[config.mk]
export PLATFORM = asap7
export DESIGN_NAME = mem_port_arbiter
export DESIGN_NICKNAME = d
export VERILOG_FILES = /design/src/rtl/mem_port_arbiter.sv
export SDC_FILE = /design/constraint.sdc
export NUM_CORES = 1
export LEC_CHECK = 0
export CAP_MARGIN = 40
export CORE_ASPECT_RATIO = 0.9
export CORE_MARGIN = 1
export CORE_UTILIZATION = 40
export CORNER = BC
export CTS_CLUSTER_DIAMETER = 25
export DETAILED_ROUTE_END_ITERATION = 16
export DONT_BUFFER_PORTS = 1
export GPL_TIMING_DRIVEN = 1
export SLEW_MARGIN = 10
export SYNTH_ARGS = -nofsm -noshare
export SYNTH_HDL_FRONTEND = slang
export SYNTH_SLANG_ARGS = --single-unit
export TNS_END_PERCENT = 30
[constraint.sdc]
# times in ps, capacitances in fF
create_clock -name clk -period 260 [get_ports clk]
set_clock_uncertainty 15 [all_clocks]
set_input_delay 13 -clock clk [delete_from_list [all_inputs] [get_ports clk]]
set_output_delay 13 -clock clk [all_outputs]
set_load 3 [all_outputs]
[src/rtl/mem_port_arbiter.sv]
// Arbitrates the single-port RAM between the fetch port and the load/store port.
// Requests are serialised as IDLE -> ACC_IF | ACC_MEM -> DONE -> IDLE, with alignment checks and a ready timeout.
module mem_port_arbiter #(
   parameter int ADDR_W   = 32,
   parameter int DATA_W   = 32,
   parameter int MAX_WAIT = 15
) (
   input  logic              clk,
   input  logic              reset_n,
   input  logic              if_req,
   input  logic [ADDR_W-1:0] if_addr,
   output logic [DATA_W-1:0] if_rdata,
   output logic              if_done,
   input  logic              mem_req,
   input  logic              mem_we,
   input  logic [1:0]        mem_size,
   input  logic [ADDR_W-1:0] mem_addr,
   input  logic [DATA_W-1:0] mem_wdata,
   output logic [DATA_W-1:0] mem_rdata,
   output logic              mem_done,
   output logic              ram_en,
   output logic              ram_we,
   output logic [1:0]        ram_size,
   output logic [ADDR_W-1:0] ram_addr,
   output logic [DATA_W-1:0] ram_wdata,
   input  logic [DATA_W-1:0] ram_rdata,
   input  logic              ram_ready,
   output logic              stall_if,
   output logic              stall_mem,
   output logic              align_err,
   output logic              timeout_err
);

   typedef enum logic [1:0] {S_IDLE, S_ACC_IF, S_ACC_MEM, S_DONE} state_t;

   localparam logic [7:0] LP_LAST = 8'(MAX_WAIT - 1);

   state_t     r_state, w_nxt;
   logic [7:0] r_wait;
   logic [1:0] r_fair;
   logic       r_gnt_mem;
   logic       r_align;
   logic       w_misalign, w_gnt_if, w_gnt_mem, w_timeout;

   always_comb begin
      w_misalign = 1'b0;
      case (mem_size)
         2'b00:   w_misalign = 1'b0;
         2'b01:   w_misalign = mem_addr[0];
         default: w_misalign = |mem_addr[1:0];
      endcase
      // Loads/stores are older than the fetch, except fetch gets one turn after two data grants.
      w_gnt_if  = if_req & (~mem_req | (r_fair == 2'd2));
      w_gnt_mem = mem_req & ~w_gnt_if;
      w_timeout = (r_wait == LP_LAST) & ~ram_ready;
      w_nxt     = r_state;
      case (r_state)
         S_IDLE: begin
            if (w_gnt_if)       w_nxt = S_ACC_IF;
            else if (w_gnt_mem) w_nxt = w_misalign ? S_DONE : S_ACC_MEM;
         end
         S_ACC_IF, S_ACC_MEM: begin
            if (ram_ready || w_timeout) w_nxt = S_DONE;
         end
         default: w_nxt = S_IDLE;
      endcase
   end

   always_ff @(posedge clk or negedge reset_n) begin
      if (!reset_n) begin
         r_state     <= S_IDLE;
         r_wait      <= '0;
         r_fair      <= '0;
         r_gnt_mem   <= 1'b0;
         r_align     <= 1'b0;
         if_rdata    <= '0;
         mem_rdata   <= '0;
         ram_en      <= 1'b0;
         ram_we      <= 1'b0;
         ram_size    <= '0;
         ram_addr    <= '0;
         ram_wdata   <= '0;
         timeout_err <= 1'b0;
      end else begin
         r_state <= w_nxt;
         case (r_state)
            S_IDLE: begin
               r_wait <= '0;
               if (w_gnt_if) begin
                  r_fair    <= '0;
                  r_gnt_mem <= 1'b0;
                  r_align   <= 1'b0;
                  ram_en    <= 1'b1;
                  ram_we    <= 1'b0;
                  ram_size  <= 2'b10;
                  ram_addr  <= if_addr;
                  ram_wdata <= '0;
               end else if (w_gnt_mem) begin
                  // Fetch can only be waiting here while r_fair < 2, so this never overflows.
                  r_fair    <= if_req ? r_fair + 2'd1 : 2'd0;
                  r_gnt_mem <= 1'b1;
                  r_align   <= w_misalign;
                  if (w_misalign) begin
                     mem_rdata <= '0;
                  end else begin
                     ram_en    <= 1'b1;
                     ram_we    <= mem_we;
                     ram_size  <= (mem_size == 2'b11) ? 2'b10 : mem_size;
                     ram_addr  <= mem_addr;
                     ram_wdata <= mem_wdata;
                  end
               end
            end
            S_ACC_IF, S_ACC_MEM: begin
               if (ram_ready || w_timeout) begin
                  if (r_state == S_ACC_IF)
                     if_rdata <= ram_ready ? ram_rdata : '0;
                  else
                     mem_rdata <= (ram_ready && !ram_we) ? ram_rdata : '0;
                  if (!ram_ready) timeout_err <= 1'b1;
                  ram_en    <= 1'b0;
                  ram_we    <= 1'b0;
                  ram_size  <= '0;
                  ram_addr  <= '0;
                  ram_wdata <= '0;
               end else begin
                  r_wait <= r_wait + 8'd1;
               end
            end
            default: ;
         endcase
      end
   end

   assign if_done   = (r_state == S_DONE) & ~r_gnt_mem;
   assign mem_done  = (r_state == S_DONE) &  r_gnt_mem;
   assign align_err = mem_done & r_align;
   assign stall_if  = if_req & ~if_done;
   assign stall_mem = mem_req & ~mem_done;

endmodule
==> reports/results.ini, run 1 <==
[synth]
ys_types=36
synth_comb_area_leader=compound AO/OA/AOI/OAI gates
synthDominantCellAreaShare_pct=50.3
synth-simple-area-share_pct=12.0
synth_flop_cell=DFFASRHQNx1
synth_area_leader_cell=DFFASRHQNx1
synthXorXnorAreaFrac_pct=0.434
synth_fa_ha_area_share_pct=0
synth-async-reset-ratio_pct=100
syn_area_per_cell_sq_um=0.139
synth_compound_area_share_pct=25.5
synthTopCellsByCount=INVx1 (176), DFFASRHQNx1 (147), OA21x2 (104)
ys_warn_count=1
synth_cells=798
synth_most_common_cell=INVx1
synth.area.top_cells=DFFASRHQNx1 (50%), OA21x2 (9.6%), INVx1 (7.0%)
syn-cell-area_sq_um=111
synth-seq-cells=147
ys_seq_area_share_pct=50.3

[worst_setup_path]
r2r_slack_ps=8
crit_slowest_cell=DFFASRHQNx1
crit_arrival_ps=285
cp_num_buf_inv=3
end_kind=flip-flop
startpoint_type=flip-flop
cp_common_cell=BUFx2
rr_endpoint=mem_rdata[17]$_DFFE_PN0P_
r2r_cells=8
critPathRequiredTime_ps=293
path_cells=AND5x2, AO21x2, AOI22x1, BUFx10, OR3x1, BUFx2, OAI21x1, BUFx2
path_class=flip-flop to flip-flop
path_delay_family=simple AND/OR/NAND/NOR gates
slowest_delay_ps=51
path_max_fanout=32
r2r-start=r_wait[5]$_DFFE_PN0P_

[clock_network]
cts_made_buffers=17
clk_pin_slew_ps=14
clockRootBuffer=BUFx4
clkLatencyLatePin_ps=66
clock_path_buffers=2
cts_tree=done
h-tree-depth=4
clock_sinks=147

[timing]
slew_violations=0
setup_viol=0
rsz0062_at_grt=no
worstMarginPinSlew_ps=295
layout_setup_ws_ps=7.75
hold_violations=74
fmax_mhz=3960
tns_ps=0
max-slew-margin-rel_pct=7.80
holdWs_ps=-45.4
min_period_ps=252
finalCritPeriodShare_pct=97.0

[placed_design]
postPlaceCellArea_sq_um=118
dp.cells=1018
post-dp-hpwl_mm=1.86
gp_congestion=0.556
place_ws_ps=18.5
port_buffers=0

[floorplanning]
start_util_pct=40.4
dieWidth_um=19.5
io-pin-count=274
die_h_um=17.8
core_region_area_sq_um=274
rows=58
dieArea_sq_um=348

[run]
maxCapViolCount=0

[global_route]
grt_max_degree=148
gr-total-overflow=0
grt_use_total_pct=9.68
grt_pass1_wl_mm=4.30
grt_pass1_vias=7829

[drt]
vias_per_cell=6.73
m3_length_mm=1.59
wl_m4_um=386
vias=10200
m2_length_mm=1.09
route.detailed.drc=0
wl_per_cell_um=2.13
drt_wl_total_mm=3.25
drtAntennaViolNets=0
drt_iter0_drc=213
dr.pass1.iters=4

[cells_and_area]
seq_area_sq_um=55.7
nNetsFinal=1528
final_cells=1521
multi_input_area_sq_um=42.0
n_fill_cell=1271
antenna_cells=0
layout-area-overhead-vs-synth_pct=43.7
design_area_sq_um=159
post-route-util_pct=58.1
layout-drive-gt1-share_pct=46.4

[worst_hold_path]
hold_start=mem_wdata[22]
hold_end=ram_wdata[22]$_DFFE_PN0P_
hold-path-cell-count=3
hp-class=primary input to flip-flop

[status]
violations=hold timing
status=complete, but fails checks

[power]
p_per_area_mw_per_mm2=31400
leakage_nw=75.6
irDropWorstVdd_mv=7.60

[per-stage QoR]
| step | hold slack, ps | total power, mW |
|---|---|---|
| after floorplan | -18.9 | 3.60 |
| after global placement | -10.9 | 3.78 |
| after detailed placement | -10.9 | 3.79 |
| after CTS | -58.3 | 4.81 |
| after global routing | -48.8 | 5.15 |
| final | -45.4 | 4.99 |
[kinds of logic (layout without fill, tap and decap cells)]
logic type	Yosys count	after routing
compound gates	266	266
buf+inv	241	702
flops	147	147
simple gates	140	140
xor+xnor	3	3
other cells	1	147
[state kept, by name (all words and copies together) (netlist names)]
name,flops
r_wait,8
ram_en,1
r_gnt_mem,1
r_fair,2
ram_addr,32
r_align,1
ram_we,1
ram_size,2
timeout_err,1
mem_rdata,32
r_state,2
ram_wdata,32
if_rdata,32
[report_power, final]
group | switching, mW | total (mW) | leakage, nW | internal, mW
registers | 0.182 | 1.51 | 16.2 | 1.33
logic | 1.50 | 2.63 | 54.6 | 1.13
clock network | 0.422 | 0.852 | 4.70 | 0.430
[placed cells by master (no fill, tap or decap), types with 6 or more instances in the layout]
| master | netlist | final |
|---|---|---|
| OA21x2 | 104 | 104 |
| AND3x1 | 36 | 36 |
| AO22x1 | 34 | 34 |
| OAI21x1 | 37 | 37 |
| DFFASRHQNx1 | 147 | 147 |
| BUFx2 | 52 | 467 |
| NOR2x1 | 6 | 6 |
| BUFx10 | 0 | 17 |
| INVx1 | 176 | 176 |
| AND2x2 | 8 | 8 |
| TIEHIx1 | 1 | 147 |
| OR3x1 | 40 | 40 |
| BUFx6f | 6 | 8 |
| AO21x1 | 76 | 76 |
| AND4x1 | 33 | 33 |
| BUFx3 | 5 | 16 |
[worst reg2reg max path, stage delays in order (launching register included)]
cell and delay (ps):
DFFASRHQNx1 51, AND5x2 36, AO21x2 23, AOI22x1 11, BUFx10 22, OR3x1 41, BUFx2 15, OAI21x1 5
BUFx2 16
[routing by layer]
layer	GRT usage, %	vias up	part of all wire, %
M7	0	-	0
M6	0	0	0
M5	3.47	0	5.4
M4	3.40	198	12
M3	18.7	870	49
M2	22.3	5487	34
M1	-	3683	-
[how the worst max path moves through the flow]
stage | startpoint | to | slack, ps | cells after the start
global route | r_state[1]$_DFFE_PN0P_ | mem_rdata[17]$_DFFE_PN0P_ | 0.7 | 8
floorplan | r_wait[4]$_DFFE_PN0P_ | ram_size[0]$_DFFE_PN0P_ | 33 | 7
global placement | r_wait[4]$_DFFE_PN0P_ | ram_size[0]$_DFFE_PN0P_ | 21 | 6
detailed placement | r_wait[4]$_DFFE_PN0P_ | ram_size[0]$_DFFE_PN0P_ | 19 | 6
finish | r_wait[5]$_DFFE_PN0P_ | mem_rdata[17]$_DFFE_PN0P_ | 8 | 8
CTS | r_state[0]$_DFFE_PN0P_ | mem_rdata[17]$_DFFE_PN0P_ | 14 | 9
[layout make-up]
class,instances,share of cell area [%]
tie,147,4.04
sequential,147,35.0
clock inverter,14,2.02
tap,116,2.13
multi-input combinational,409,26.4
inverter,176,4.84
timing repair buffer,494,23.3
clock buffer,18,2.23
[timing repair]
action | CTS | global route
endpoints found under the hold margin | 294 | 116
endpoints found under the setup margin | 0 | 23
setup buffers | 0 | 2
hold buffers | 215 | 254
Power figures use the tool's default switching activity.
==> run 2, diff against run 1 <==
==> constraint.sdc (replaced) <==
# times in ps, capacitances in fF
create_clock -name clk -period 260 [get_ports clk]
set_clock_uncertainty 15 [all_clocks]
set_input_delay 52 -clock clk [delete_from_list [all_inputs] [get_ports clk]]
set_output_delay 52 -clock clk [all_outputs]
set_load 3 [all_outputs]
==> run 2 against run 1 <==
Compared with the run above: the flow now finishes without violations; sequential share of layout area up 3.9 points; critical path type unchanged; routed wire length fell by 12%; critical path depth did not move; clock-buffer cell count unchanged.
==> reports/results.ini, run 2 (same netlist as run 1, synthesis figures left out) <==
[clock_network]
clock_path_buffers=2  ; unchanged
cts_made_buffers=17  ; unchanged
clock_sinks=147  ; unchanged
clk_pin_slew_ps=15  ; was 14 ps
h-tree-depth=4  ; unchanged
clkLatencyLatePin_ps=64  ; was 66 ps
clockRootBuffer=BUFx4  ; unchanged
cts_tree=done  ; unchanged

[drt]
vias_per_cell=6.81  ; was 6.73
drtAntennaViolNets=0  ; unchanged
dr.pass1.iters=5  ; was 4
route.detailed.drc=0  ; unchanged
drt_iter0_drc=233  ; was 213
drt_wl_total_mm=2.85  ; was 3.25 mm
vias=8838  ; was 10200
wl_per_cell_um=2.19  ; was 2.13 um

[power]
switching_share_pct=41.5  ; was 42.1%
clkPwrFrac_pct=17.1  ; about the same
leakage_nw=64.2  ; was 75.6 nW
irDropWorstVdd_mv=10.9  ; was 7.60 mV
p_sw_mw=2.06  ; was 2.10 mW
p_int_mw=2.91  ; was 2.89 mW
pwr-share-comb_pct=52.4  ; was 52.6%
p_per_area_mw_per_mm2=34700  ; was 31400 mW/mm^2
total_power_mw=4.97  ; was 4.99 mW
p_seq_share_pct=30.4  ; was 30.3%

[global_route]
grt_pass1_wl_mm=4.32  ; was 4.30 mm
grt_max_degree=148  ; unchanged
grt_use_total_pct=9.70  ; was 9.68%
grt_pass1_vias=8077  ; was 7829
gr-total-overflow=0  ; unchanged

[cells_and_area]
layout-drive-gt1-share_pct=36.4  ; was 46.4%
nNetsFinal=1305  ; was 1528
multi_input_area_sq_um=42.1  ; was 42.0 sq um
n_fill_cell=1411  ; was 1271
final_cells=1298  ; was 1521
layout_commonest_cell=BUFx2  ; unchanged
layout-area-overhead-vs-synth_pct=29.3  ; was 43.7%
antenna_cells=0  ; unchanged
seq_area_sq_um=55.7  ; unchanged
final_cell_mix=BUFx2 (239), INVx1 (176), DFFASRHQNx1 (147), TIEHIx1 (147), OA21x2 (104)  ; was BUFx2 (467), INVx1 (176), DFFASRHQNx1 (147), TIEHIx1 (147), OA21x2 (104)

[floorplanning]
core_region_area_sq_um=274  ; unchanged
rows=58  ; unchanged
dieArea_sq_um=348  ; unchanged
dieWidth_um=19.5  ; unchanged
io-pin-count=274  ; unchanged
start_util_pct=40.4  ; unchanged
die_h_um=17.8  ; unchanged

[timing]
fmax_mhz=3920  ; was 3960 MHz
finalCritPeriodShare_pct=98.0  ; was 97.0%
max-slew-margin-rel_pct=45.4  ; was 7.80%
slew_violations=0  ; unchanged
tns_ps=0  ; unchanged
holdWs_ps=2.61  ; was -45.4 ps
hold_violations=0  ; was 74
min_period_ps=255  ; was 252 ps
rsz0062_at_grt=yes  ; was no
setup_viol=0  ; unchanged
worstMarginPinSlew_ps=175  ; was 295 ps

[worst_setup_path]
critPathRequiredTime_ps=292  ; was 293 ps
end_kind=flip-flop  ; unchanged
crit_arrival_ps=287  ; was 285 ps
path_max_fanout=54  ; was 32
path_class=flip-flop to flip-flop  ; unchanged
startpoint_type=flip-flop  ; unchanged

[run]
maxCapViolCount=0  ; unchanged

[status]
status=finished, final reports clean  ; was complete, but fails checks

[placed_design]
port_buffers=0  ; unchanged
dp.cells=1020  ; was 1018
gp_congestion=0.561  ; was 0.556
post-dp-hpwl_mm=1.86  ; about the same

[worst_hold_path]
hp-class=primary input to flip-flop  ; unchanged

## run 2: cell types whose count changed in the layout (fill, tap and decap cells not counted), moves of 2 or more
cell          before  now
BUFx2            467  239
BUFx3             16   21
CKINVDCx5p33       4    2
CKINVDCx6p67       2    5
NOR2x1             6    4
NOR2x2             0    2
## run 2: per-stage QoR
stage / setup slack, ps / util (%) / instance area [sq um]
after floorplan: 32.8 / - / 117
after global placement: 20.7 / 43.0 / 118
after detailed placement: 19.3 / 43.0 / 118
after CTS: 1.02 / 50.9 / 140
after global routing: -2.34 / 52.3 / 143
final: 5.21 / 52.3 / 143
## run 2: final timing paths
kind / slack (ps) / startpoint / depth (start not counted) / endpoint
max: 5 / r_state[0]$_DFFE_PN0P_ / 8 / ram_wdata[12]$_DFFE_PN0P_
min: 3 / ram_rdata[27] / 5 / mem_rdata[27]$_DFFE_PN0P_
max reg2reg: 5 / r_state[0]$_DFFE_PN0P_ / 8 / ram_wdata[12]$_DFFE_PN0P_
min reg2reg: 23 / timeout_err$_DFFE_PN0P_ / 1 / timeout_err$_DFFE_PN0P_
max in group asynchronous: 114 / reset_n / 5 / ram_wdata[0]$_DFFE_PN0P_
min in group asynchronous: 7 / reset_n / 4 / if_rdata[28]$_DFFE_PN0P_
## run 2: layout make-up
type / count / share of cell area (%)
sequential: 147 / 38.9
multi-input combinational: 409 / 29.4
timing repair buffer: 271 / 14.7
inverter: 176 / 5.37
tie: 147 / 4.49
clock buffer: 18 / 2.47
tap: 116 / 2.36
clock inverter: 14 / 2.29
## run 2: repair_timing
action / in CTS / in global routing
setup buffers: 0 / 5
endpoints found under the hold margin: 274 / 44
endpoints found under the setup margin: 0 / 26
hold buffers: 202 / 38
## run 2: layer usage
metal  global-route usage [%]  wire [um]  vias up
M1                          -          -     3237
M2                       22.0        991     4730
M3                       18.6       1360      688
M4                       3.45        331      179
M5                       3.95        169        2
M6                          0          0        2
M7                          0          0        -
## run 2: power by group through the flow
stage	Clock, mW	Sequential [mW]	Combinational, mW
after floorplan	0	1.51	2.10
after global placement	0	1.53	2.26
after detailed placement	0	1.53	2.27
after CTS	0.861	1.51	2.53
after global routing	0.891	1.53	2.72
final	0.851	1.51	2.61
## run 2: worst max-delay path, cell delays in order, from the launching register on
cell,delay (ps)
DFFASRHQNx1,53
BUFx3,19
OA211x2,25
OA21x2,17
OA21x2,21
BUFx10,27
AND4x1,27
BUFx2,14
AO21x1,11
==> run 3, diff against run 2 <==
--- a/config.mk
+++ b/config.mk
@@ -5,6 +5,7 @@
 export SDC_FILE = /design/constraint.sdc
 export NUM_CORES = 1
 export LEC_CHECK = 0
+export ABC_CLOCK_PERIOD_IN_PS = 260
 export CAP_MARGIN = 40
 export CORE_ASPECT_RATIO = 0.9
 export CORE_MARGIN = 1
@@ -14,6 +15,7 @@
 export DETAILED_ROUTE_END_ITERATION = 16
 export DONT_BUFFER_PORTS = 1
 export GPL_TIMING_DRIVEN = 1
+export SETUP_SLACK_MARGIN = 30.0
 export SLEW_MARGIN = 10
 export SYNTH_ARGS = -nofsm -noshare
 export SYNTH_HDL_FRONTEND = slang
==> run 3 against run 2 <==
Compared with the run above: sequential power hardly changed; largest cell class unchanged; setup slack better by 12 ps; register-to-register slack better by 12 ps; combinational power hardly changed; die area stayed put.
==> reports/results.ini, run 3 (same netlist as run 1, synthesis figures left out) <==
[status]
status=finished, final reports clean  ; unchanged

[placed_design]
post-dp-hpwl_mm=1.86  ; unchanged
place_ws_ps=19.3  ; unchanged
gp_congestion=0.561  ; unchanged
postPlaceCellArea_sq_um=118  ; unchanged
port_buffers=0  ; unchanged

[worst_setup_path]
critPathRequiredTime_ps=294  ; was 292 ps
r2r_cells=7  ; was 8
path_depth=7  ; was 8
cp_num_buf_inv=2  ; was 3
path_cells=BUFx3, OA211x2, OA21x2, OA21x2, NAND2x2, BUFx6f, OA21x2  ; was BUFx3, OA211x2, OA21x2, OA21x2, BUFx10, AND4x1, BUFx2, AO21x1
startpoint_type=flip-flop  ; unchanged
r2r_slack_ps=17  ; was 5 ps
path_class=flip-flop to flip-flop  ; unchanged
rr_endpoint=ram_addr[14]$_DFFE_PN0P_  ; was ram_wdata[12]$_DFFE_PN0P_
r2r-start=r_state[1]$_DFFE_PN0P_  ; was r_state[0]$_DFFE_PN0P_
end_kind=flip-flop  ; unchanged
cp_common_cell=OA21x2  ; unchanged
crit_arrival_ps=276  ; was 287 ps
path_max_fanout=22  ; was 54
crit_slowest_cell=DFFASRHQNx1  ; unchanged
path_delay_family=compound AO/OA/AOI/OAI gates  ; unchanged
slowest_delay_ps=51  ; was 53 ps

[floorplanning]
core_region_area_sq_um=274  ; unchanged
start_util_pct=40.4  ; unchanged
dieWidth_um=19.5  ; unchanged
rows=58  ; unchanged
die_h_um=17.8  ; unchanged
dieArea_sq_um=348  ; unchanged
io-pin-count=274  ; unchanged

[drt]
vias_per_cell=6.83  ; was 6.81
m3_length_mm=1.39  ; was 1.36 mm
drtAntennaViolNets=0  ; unchanged
wl_per_cell_um=2.20  ; was 2.19 um
route.detailed.drc=0  ; unchanged
m2_length_mm=1.00  ; was 991 um
drt_iter0_drc=277  ; was 233
vias=8941  ; was 8838
drt_wl_total_mm=2.89  ; was 2.85 mm
dr.pass1.iters=4  ; was 5
wl_m4_um=327  ; was 331 um

[worst_hold_path]
hold-path-cell-count=5  ; unchanged
hp-class=primary input to flip-flop  ; unchanged
hold_start=ram_rdata[27]  ; unchanged
hold_end=mem_rdata[27]$_DFFE_PN0P_  ; unchanged

[timing]
tns_ps=0  ; unchanged
min_period_ps=243  ; was 255 ps
finalCritPeriodShare_pct=93.3  ; was 98.0%
slew_violations=0  ; unchanged
layout_setup_ws_ps=17.3  ; was 5.21 ps
fmax_mhz=4120  ; was 3920 MHz
holdWs_ps=2.57  ; was 2.61 ps
max-slew-margin-rel_pct=52.9  ; was 45.4%
hold_violations=0  ; unchanged
worstMarginPinSlew_ps=151  ; was 175 ps
rsz0062_at_grt=yes  ; unchanged
setup_viol=0  ; unchanged

[clock_network]
clk_pin_slew_ps=15  ; about the same
clock_sinks=147  ; unchanged
h-tree-depth=4  ; unchanged
clkLatencyLatePin_ps=64  ; about the same
cts_made_buffers=17  ; unchanged
clock_path_buffers=2  ; unchanged
clockRootBuffer=BUFx4  ; unchanged
cts_tree=done  ; unchanged

[cells_and_area]
nNetsFinal=1317  ; was 1305
layout-area-overhead-vs-synth_pct=30.8  ; was 29.3%
layout-drive-gt1-share_pct=37.3  ; was 36.4%
seq_area_sq_um=55.7  ; unchanged
layout_commonest_cell=BUFx2  ; unchanged
n_fill_cell=1362  ; was 1411
multi_input_area_sq_um=42.3  ; was 42.1 sq um
final_cell_mix=BUFx2 (241), INVx1 (175), DFFASRHQNx1 (147), TIEHIx1 (147), OA21x2 (104)  ; was BUFx2 (239), INVx1 (176), DFFASRHQNx1 (147), TIEHIx1 (147), OA21x2 (104)
antenna_cells=0  ; unchanged
design_area_sq_um=145  ; was 143 sq um

[global_route]
gr-total-overflow=0  ; unchanged
grt_max_degree=148  ; unchanged
grt_pass1_vias=8131  ; was 8077
grt_use_total_pct=9.82  ; was 9.70%
grt_pass1_wl_mm=4.36  ; was 4.32 mm

[power]
leakage_nw=65.3  ; was 64.2 nW
p_per_area_mw_per_mm2=34300  ; was 34700 mW/mm^2
irDropWorstVdd_mv=9.48  ; was 10.9 mV
total_power_mw=4.97  ; about the same

[run]
maxCapViolCount=0  ; unchanged

run 3: changes by cell type in the layout (fill, tap and decap cells not counted), sizes merged:
cell	change
BUF	+12
run 3: layout make-up:
type                    instances  area share (%)
well taps                     116            2.33
tie cells                     147            4.44
multi-input cells             409            29.2
flip-flops and latches        147            38.5
repair buffers                283            15.5
clock buffers                  18            2.44
clock inverters                14            2.26
inverters                     176            5.32
run 3: worst register-to-register path: stages, from the launching register on:
cell and delay [ps]:
DFFASRHQNx1 51, BUFx3 22, OA211x2 32, OA21x2 19, OA21x2 18, NAND2x2 20
BUFx6f 22, OA21x2 28
run 3: metrics by stage:
| stage | cells | util [%] |
|---|---|---|
| after floorplan | 944 | - |
| after global placement | 1020 | 43.0 |
| after detailed placement | 1020 | 43.0 |
| after CTS | 1263 | 51.4 |
| after global routing | 1310 | 52.9 |
| final | 1310 | 52.9 |
run 3: repair_timing:
action | CTS | global route
setup endpoints to repair | 75 | 120
pin swaps | 4 | 4
gates cloned | 0 | 1
setup buffers | 9 | 5
hold endpoints to repair | 274 | 61
hold buffers | 202 | 40
run 3: power by group:
| group | internal [mW] | total, mW | switching, mW |
|---|---|---|---|
| logic | 1.14 | 2.61 | 1.47 |
| clock network | 0.431 | 0.848 | 0.417 |
| registers | 1.33 | 1.51 | 0.180 |
run 3: worst max path at each step:
stage                               endpoint  slack (ps)                   start
finish              ram_addr[14]$_DFFE_PN0P_          17  r_state[1]$_DFFE_PN0P_
global route                       align_err          12  r_state[1]$_DFFE_PN0P_
CTS                                align_err          20  r_state[0]$_DFFE_PN0P_
detailed placement  ram_addr[14]$_DFFE_PN0P_          19  r_state[0]$_DFFE_PN0P_
global placement    ram_addr[19]$_DFFE_PN0P_          21  r_state[0]$_DFFE_PN0P_
floorplan            ram_size[0]$_DFFE_PN0P_          33   r_wait[4]$_DFFE_PN0P_
run 3: per-layer routing:
| metal | share of wire [%] | vias to the layer above | GRT usage [%] |
|---|---|---|---|
| M5 | 5.7 | 2 | 3.86 |
| M2 | 35 | 4799 | 22.2 |
| M4 | 11 | 183 | 3.40 |
| M1 | - | 3261 | - |
| M6 | 0 | 2 | 0 |
| M7 | 0 | - | 0 |
| M3 | 48 | 694 | 19.1 |
